$ cat src/rtl/levinson_update_if.sv
// Handshake, datapath-stage and read-port bundle for levinson_update.
interface levinson_update_if #(parameter int IW = 4);
  logic          clear;
  logic          start;
  logic [IW-1:0] order_i;
  logic [31:0]   k;
  logic          busy;
  logic          done;
  logic          err;
  logic          lo_out_sel;
  logic [31:0]   lo_temp;
  logic [31:0]   lo_a;
  logic [31:0]   lo_k;
  logic [31:0]   lo_next_a;
  logic [IW-1:0] rd_idx;
  logic [31:0]   rd_coef;

  modport slave (
    input  clear, start, order_i, k, lo_next_a, rd_idx,
    output busy, done, err, lo_out_sel, lo_temp, lo_a, lo_k, rd_coef
  );
  modport master (
    output clear, start, order_i, k, lo_next_a, rd_idx,
    input  busy, done, err, lo_out_sel, lo_temp, lo_a, lo_k, rd_coef
  );
endinterface

$ cat src/rtl/levinson_update.sv
// One Levinson-Durbin order step: walks j=1..i-1 through levinson_out, stages results, commits bank atomically.
// Optional: LEVINSON_SAT_EN saturates lo_temp instead of wrapping.
module levinson_update #(
  parameter int ORDER = 10,
  parameter int IW    = 4
) (
  input  logic              clk,
  input  logic              rst_n,
  levinson_update_if.slave  bus
);
  localparam logic [1:0] S_IDLE = 2'd0;
  localparam logic [1:0] S_RUN  = 2'd1;
  localparam logic [1:0] S_LAST = 2'd2;

  logic [1:0]    r_state;
  logic [31:0]   r_a   [1:ORDER];
  logic [31:0]   r_stg [1:ORDER];
  logic [31:0]   r_k;
  logic [IW-1:0] r_i, r_j;
  logic          r_busy, r_done, r_err;

  logic [IW-1:0]      w_ij;
  logic [31:0]        w_aj, w_aij, w_rd, w_temp;
  logic signed [63:0] w_prod, w_sh;
  logic               w_ord_ok;

  assign w_ij     = r_i - r_j;
  assign w_ord_ok = (bus.order_i != '0) && (bus.order_i <= IW'(ORDER));

  // Index 0 and indices above ORDER fall through to zero.
  always_comb begin
    w_aj  = '0;
    w_aij = '0;
    w_rd  = '0;
    for (int n = 1; n <= ORDER; n++) begin
      if (r_j == IW'(n))        w_aj  = r_a[n];
      if (w_ij == IW'(n))       w_aij = r_a[n];
      if (bus.rd_idx == IW'(n)) w_rd  = r_a[n];
    end
  end

  assign w_prod = $signed({{32{r_k[31]}}, r_k}) * $signed({{32{w_aij[31]}}, w_aij});
  assign w_sh   = w_prod >>> 29;

`ifdef LEVINSON_SAT_EN
  always_comb begin
    if (w_sh > 64'sd2147483647)       w_temp = 32'h7FFF_FFFF;
    else if (w_sh < -64'sd2147483648) w_temp = 32'h8000_0000;
    else                              w_temp = 32'(w_sh);
  end
`else
  assign w_temp = 32'(w_sh);
`endif

  assign bus.lo_out_sel = (r_state == S_RUN);
  assign bus.lo_temp    = (r_state == S_RUN) ? w_temp : '0;
  assign bus.lo_a       = (r_state == S_RUN) ? w_aj : '0;
  assign bus.lo_k       = (r_state == S_IDLE) ? '0 : r_k;
  assign bus.busy       = r_busy;
  assign bus.done       = r_done;
  assign bus.err        = r_err;
  assign bus.rd_coef    = w_rd;

  always_ff @(posedge clk) begin
    if (!rst_n) begin
      r_state <= S_IDLE;
      r_k     <= '0;
      r_i     <= '0;
      r_j     <= '0;
      r_busy  <= 1'b0;
      r_done  <= 1'b0;
      r_err   <= 1'b0;
      for (int n = 1; n <= ORDER; n++) begin
        r_a[n]   <= '0;
        r_stg[n] <= '0;
      end
    end else begin
      r_done <= 1'b0;
      r_err  <= 1'b0;
      case (r_state)
        S_IDLE: begin
          if (bus.clear) begin
            for (int n = 1; n <= ORDER; n++) r_a[n] <= '0;
          end else if (bus.start) begin
            if (w_ord_ok) begin
              r_k     <= bus.k;
              r_i     <= bus.order_i;
              r_j     <= IW'(1);
              r_busy  <= 1'b1;
              r_state <= (bus.order_i > IW'(1)) ? S_RUN : S_LAST;
            end else begin
              r_err <= 1'b1;
            end
          end
        end
        S_RUN: begin
          // Staging keeps the bank intact so a[i-j] reads stay on the old coefficients.
          for (int n = 1; n <= ORDER; n++)
            if (r_j == IW'(n)) r_stg[n] <= bus.lo_next_a;
          r_j <= r_j + 1'b1;
          if (r_j == r_i - 1'b1) r_state <= S_LAST;
        end
        S_LAST: begin
          for (int n = 1; n <= ORDER; n++) begin
            if (IW'(n) < r_i)       r_a[n] <= r_stg[n];
            else if (IW'(n) == r_i) r_a[n] <= bus.lo_next_a;
          end
          r_done  <= 1'b1;
          r_busy  <= 1'b0;
          r_state <= S_IDLE;
        end
        default: r_state <= S_IDLE;
      endcase
    end
  end
endmodule

$ cat src/flat_wrapper.sv
// flat-port wrapper written by rule: the top's interface ports become plain ports
module levinson_update_flat 
#(
  parameter int ORDER = 10,
  parameter int IW    = 4
)
  (clk, rst_n, bus_clear, bus_start, bus_order_i, bus_k, bus_lo_next_a, bus_rd_idx, bus_busy, bus_done, bus_err, bus_lo_out_sel, bus_lo_temp, bus_lo_a, bus_lo_k, bus_rd_coef);
  levinson_update_if #(.IW(IW)) bus_i ();
  input  logic clk;
  input  logic rst_n;
  input wire logic [$bits(bus_i.clear)-1:0] bus_clear;
  input wire logic [$bits(bus_i.start)-1:0] bus_start;
  input wire logic [$bits(bus_i.order_i)-1:0] bus_order_i;
  input wire logic [$bits(bus_i.k)-1:0] bus_k;
  input wire logic [$bits(bus_i.lo_next_a)-1:0] bus_lo_next_a;
  input wire logic [$bits(bus_i.rd_idx)-1:0] bus_rd_idx;
  output wire logic [$bits(bus_i.busy)-1:0] bus_busy;
  output wire logic [$bits(bus_i.done)-1:0] bus_done;
  output wire logic [$bits(bus_i.err)-1:0] bus_err;
  output wire logic [$bits(bus_i.lo_out_sel)-1:0] bus_lo_out_sel;
  output wire logic [$bits(bus_i.lo_temp)-1:0] bus_lo_temp;
  output wire logic [$bits(bus_i.lo_a)-1:0] bus_lo_a;
  output wire logic [$bits(bus_i.lo_k)-1:0] bus_lo_k;
  output wire logic [$bits(bus_i.rd_coef)-1:0] bus_rd_coef;
  assign bus_i.clear = bus_clear;
  assign bus_i.start = bus_start;
  assign bus_i.order_i = bus_order_i;
  assign bus_i.k = bus_k;
  assign bus_i.lo_next_a = bus_lo_next_a;
  assign bus_i.rd_idx = bus_rd_idx;
  assign bus_busy = bus_i.busy;
  assign bus_done = bus_i.done;
  assign bus_err = bus_i.err;
  assign bus_lo_out_sel = bus_i.lo_out_sel;
  assign bus_lo_temp = bus_i.lo_temp;
  assign bus_lo_a = bus_i.lo_a;
  assign bus_lo_k = bus_i.lo_k;
  assign bus_rd_coef = bus_i.rd_coef;
  levinson_update #(.ORDER(ORDER), .IW(IW)) u_core (.clk(clk), .rst_n(rst_n), .bus(bus_i));
endmodule
$ cat config.mk
export PLATFORM = ihp-sg13g2
export DESIGN_NAME = levinson_update_flat
export DESIGN_NICKNAME = d
export VERILOG_FILES = /design/src/rtl/levinson_update_if.sv /design/src/rtl/levinson_update.sv /design/src/flat_wrapper.sv
export SDC_FILE = /design/constraint.sdc
export NUM_CORES = 2
export LEC_CHECK = 0
export ABC_CLOCK_PERIOD_IN_PS = 28400
export BUFFER_PORTS_ARGS = -buffer_cell sg13g2_buf_4
export CORE_UTILIZATION = 65
export DETAILED_ROUTE_END_ITERATION = 6
export GPL_ROUTABILITY_DRIVEN = 0
export GPL_TIMING_DRIVEN = 0
export PLACE_DENSITY = 0.92
export SLEW_MARGIN = 15
export SYNTH_ARGS = -nofsm -noshare
export SYNTH_HDL_FRONTEND = slang
export SYNTH_SLANG_ARGS = --single-unit
$ cat constraint.sdc
create_clock -name clk -period 28.4 [get_ports clk]
set_clock_uncertainty 0.05 [all_clocks]
set_input_delay 8.52 -clock clk [delete_from_list [all_inputs] [get_ports clk]]
set_output_delay 8.52 -clock clk [all_outputs]
set_load 0.05 [all_outputs]
==> reports/qor.txt <==
status -> finished, violations left
failing checks -> DRC, fanout limit
Placed Instance Area -> 181,200 um2
Routed Antenna Nets -> 0
Most common cell on crit path -> buf_1
Initial Util -> 0.6529
Pins Over Slew Limit -> 0
Startpoint Class -> flip-flop
CP Max Fanout -> 8
Vias -> 122.7k
residual DRC count -> 606
internal power -> 2.125 mW
static leakage -> 5494 nW
Die Ht -> 543.1 um
Reg clk slew, reported paths -> 30 ps
minimum clock period -> 19,870 ps
sequential-to-total area share from yosys stat -> 0.2000
worst hold start -> u_core.r_stg[4][34]
vias per std cell -> 7.547
worst-margin pin slew -> 717.0 ps
crit path max-delay cell type -> a221oi_1
proportion of layout cells with a drive suffix above 1 -> 0.04673
total gr overflow -> 0
clock tree sinks -> 685
DIE AREA -> 294,900 um2
# port buffers -> 170
Syn Area/Cell -> 11.61 um2
sw power -> 0.8073 mW
hold path depth -> 2
largest stage delay on the critical path -> 420 ps
Peak VDD IR -> 767.4 uV
Layout area overhead -> 11.11%
Mapped Cells -> 14.45k
final hold violations -> 0
Mapped Area -> 167,800 um2
vias in the first global route -> 106.4k
initial antenna violation count -> 4
Post-CTS Setup Inserts -> 0
CTS root buf -> buf_16
num tapcells -> 0
RSZ-0062 raised after global routing -> false
CP Class -> flip-flop to output pin
combinational share of power -> 0.244
period utilisation layout -> 0.6995
num rows -> 134
relative slew slack -> 0.7140
CTS resizes -> 0
largest net degree at the start of global routing -> 17
Worst Hold Path EP -> u_core.r_a[4][34]
Yosys warnings -> 5
GR Util All Layers -> 0.2691
Crit. End Element -> output pin
core box area -> 257,000 um2
CP delay by family, top -> buffers and inverters
buffer and inverter count on the worst path -> 25
clock power share -> 0.309
die width -> 543.1 um
Max H-tree Level -> 4
R2R depth -> 15
Ports -> 208
CP Data Required Time -> 19,830 ps
maxcap violations -> 0
RR Endpoint -> u_core.r_k[2]
Final Setup Violations -> 0
Hold Buf Count CTS -> 0
post-synth cell types -> 41
share of the synthesized area in the top cell type -> 0.2000
CTS Buffer Depth -> 3
R2R setup slack -> 24,790 ps
Detailed Place HPWL -> 528,200 um
area leader, netlist -> dfrbpq_1
CTS tree -> done
final wirelength -> 646,100 um
per-cell routed wire length -> 39.74 um
CTS buffer count -> 103
iteration count of the initial detailed-routing pass -> 7
Sw Share -> 0.2747
worst min path class -> flip-flop to flip-flop
fmax -> 0.05034 GHz
sequential share of power -> 0.447
1st-iter DRT viols -> 21.66k
ranking of synthesized cells by area -> dfrbpq_1 20%, xnor2_1 13%, nand2_1 11%
register bit total from synthesis -> 685
PwrDens -> 15.76 nW/um2
max-fanout violation count -> 2
RR Startpoint -> u_core.r_k[2]
worst path arrival time -> 11,300 ps
setup TNS -> 0 ps
Clock Latency Late Sink -> 630 ps
Finished Cell Area -> 186,400 um2
first-pass GRT wire length -> 886,000 um
Nets -> 16.31k
power groups by stage:
stage	logic [mW]	registers (mW)	clock network, mW
final	0.718	1.31	0.907
after global routing	0.739	1.31	0.922
after CTS	0.674	1.31	0.885
after detailed placement	0.670	1.32	0
after global placement	0.611	1.32	0
after floorplan	0.443	1.32	0
how the worst max path moves through the flow:
stage                        from         endpoint  slack, ps  depth (start not counted)
detailed placement  u_core.r_j[1]  bus_lo_temp[31]       9280                         65
global route        u_core.r_j[1]  bus_lo_temp[27]       8000                         64
CTS                 u_core.r_j[1]  bus_lo_temp[31]       8800                         65
finish              u_core.r_j[1]  bus_lo_temp[30]       8530                         66
floorplan           bus_rd_idx[3]  bus_rd_coef[30]      10150                          9
global placement    bus_rd_idx[3]  bus_rd_coef[12]       9870                         10
state kept, by name (all words and copies together), names as in the netlist:
signal and cells:
u_core.r_j 4, u_core.bus.done 1, u_core.r_state 2, u_core.r_i 4
u_core.r_a 320, u_core.bus.busy 1, u_core.bus.err 1, u_core.r_stg 320
u_core.r_k 32
layout make-up:
| cell class | instances | area (um2) |
|---|---|---|
| clock buffer | 114 | 5149 |
| timing repair buffer | 995 | 8455 |
| multi-input combinational | 11230 | 113700 |
| antenna | 15 | 81.65 |
| buffer | 2251 | 19000 |
| sequential | 685 | 33560 |
| tie | 685 | 4971 |
| fill | 12360 | 70550 |
| inverter | 285 | 1551 |
worst register-to-register path: stages, from the launching register on:
cell and delay [ps]:
dfrbpq_1 160, buf_1 190, buf_1 160, buf_1 290
buf_1 250, buf_1 280, buf_1 200, buf_1 270
buf_1 190, buf_1 230, buf_1 170, buf_1 220
buf_1 200, buf_1 350, mux2_1 200, and2_1 100
per-stage QoR:
step	setup WS [ps]	instances	util	hold slack [ps]	total power, mW
floorplan	10150	15130	-	228.0	1.766
global placement	9866	15300	0.6818	237.4	1.935
detailed placement	9280	16130	0.7051	241.1	1.995
CTS	8805	16240	0.7252	241.1	2.872
global route	8003	16250	0.7253	217.4	2.974
finish	8535	16260	0.7255	199.3	2.938
per-layer routing:
metal / global-route usage / part of all wire / vias up / routed length (um)
Metal1: - / - / 51670 / -
Metal2: 0.5323 / 0.32 / 52840 / 209300
Metal3: 0.3761 / 0.36 / 13890 / 232300
Metal4: 0.1667 / 0.25 / 4291 / 164300
Metal5: 0.02842 / 0.062 / - / 40180
synthesized netlist by cell type, drive strengths merged:
master,instances
nand2,2434
buf,2251
xnor2,1452
o21ai,1367
nor2,972
a22oi,919
a21oi,852
dfrbpq,685
xor2,491
a21o,367
and2,363
nand3,312
inv,285
nand2b,254
a221oi,247
nand4,238
nor3,208
or2,155
nor2b,115
mux2,106
and4,90
and3,84
or3,73
nor4,72
nand3b,41
or4,14
mux4,1
tiehi,1
cell families after synthesis:
| family | after synthesis | synth area share |
|---|---|---|
| other | 1 | 0.00004326 |
| DFF | 685 | 0.2000 |
| muxes | 107 | 0.01169 |
| xor gates and xnor gates | 1943 | 0.1681 |
| and+or+nand+nor | 5425 | 0.2684 |
| AOI/OAI and AO/OA | 3752 | 0.2292 |
| buffers and inverters | 2536 | 0.1225 |
cell usage in the layout (no fill, tap or decap), drive strengths merged, types with 363 or more instances in the layout:
| master | synthesis | final |
|---|---|---|
| buf | 2251 | 3360 |
| nand2 | 2434 | 2434 |
| xnor2 | 1452 | 1452 |
| o21ai | 1367 | 1367 |
| nor2 | 972 | 972 |
| a22oi | 919 | 919 |
| a21oi | 852 | 852 |
| dfrbpq | 685 | 685 |
| tiehi | 1 | 685 |
| xor2 | 491 | 491 |
| a21o | 367 | 367 |
| and2 | 363 | 363 |
Note: power is estimated with default switching activity, not from simulation.
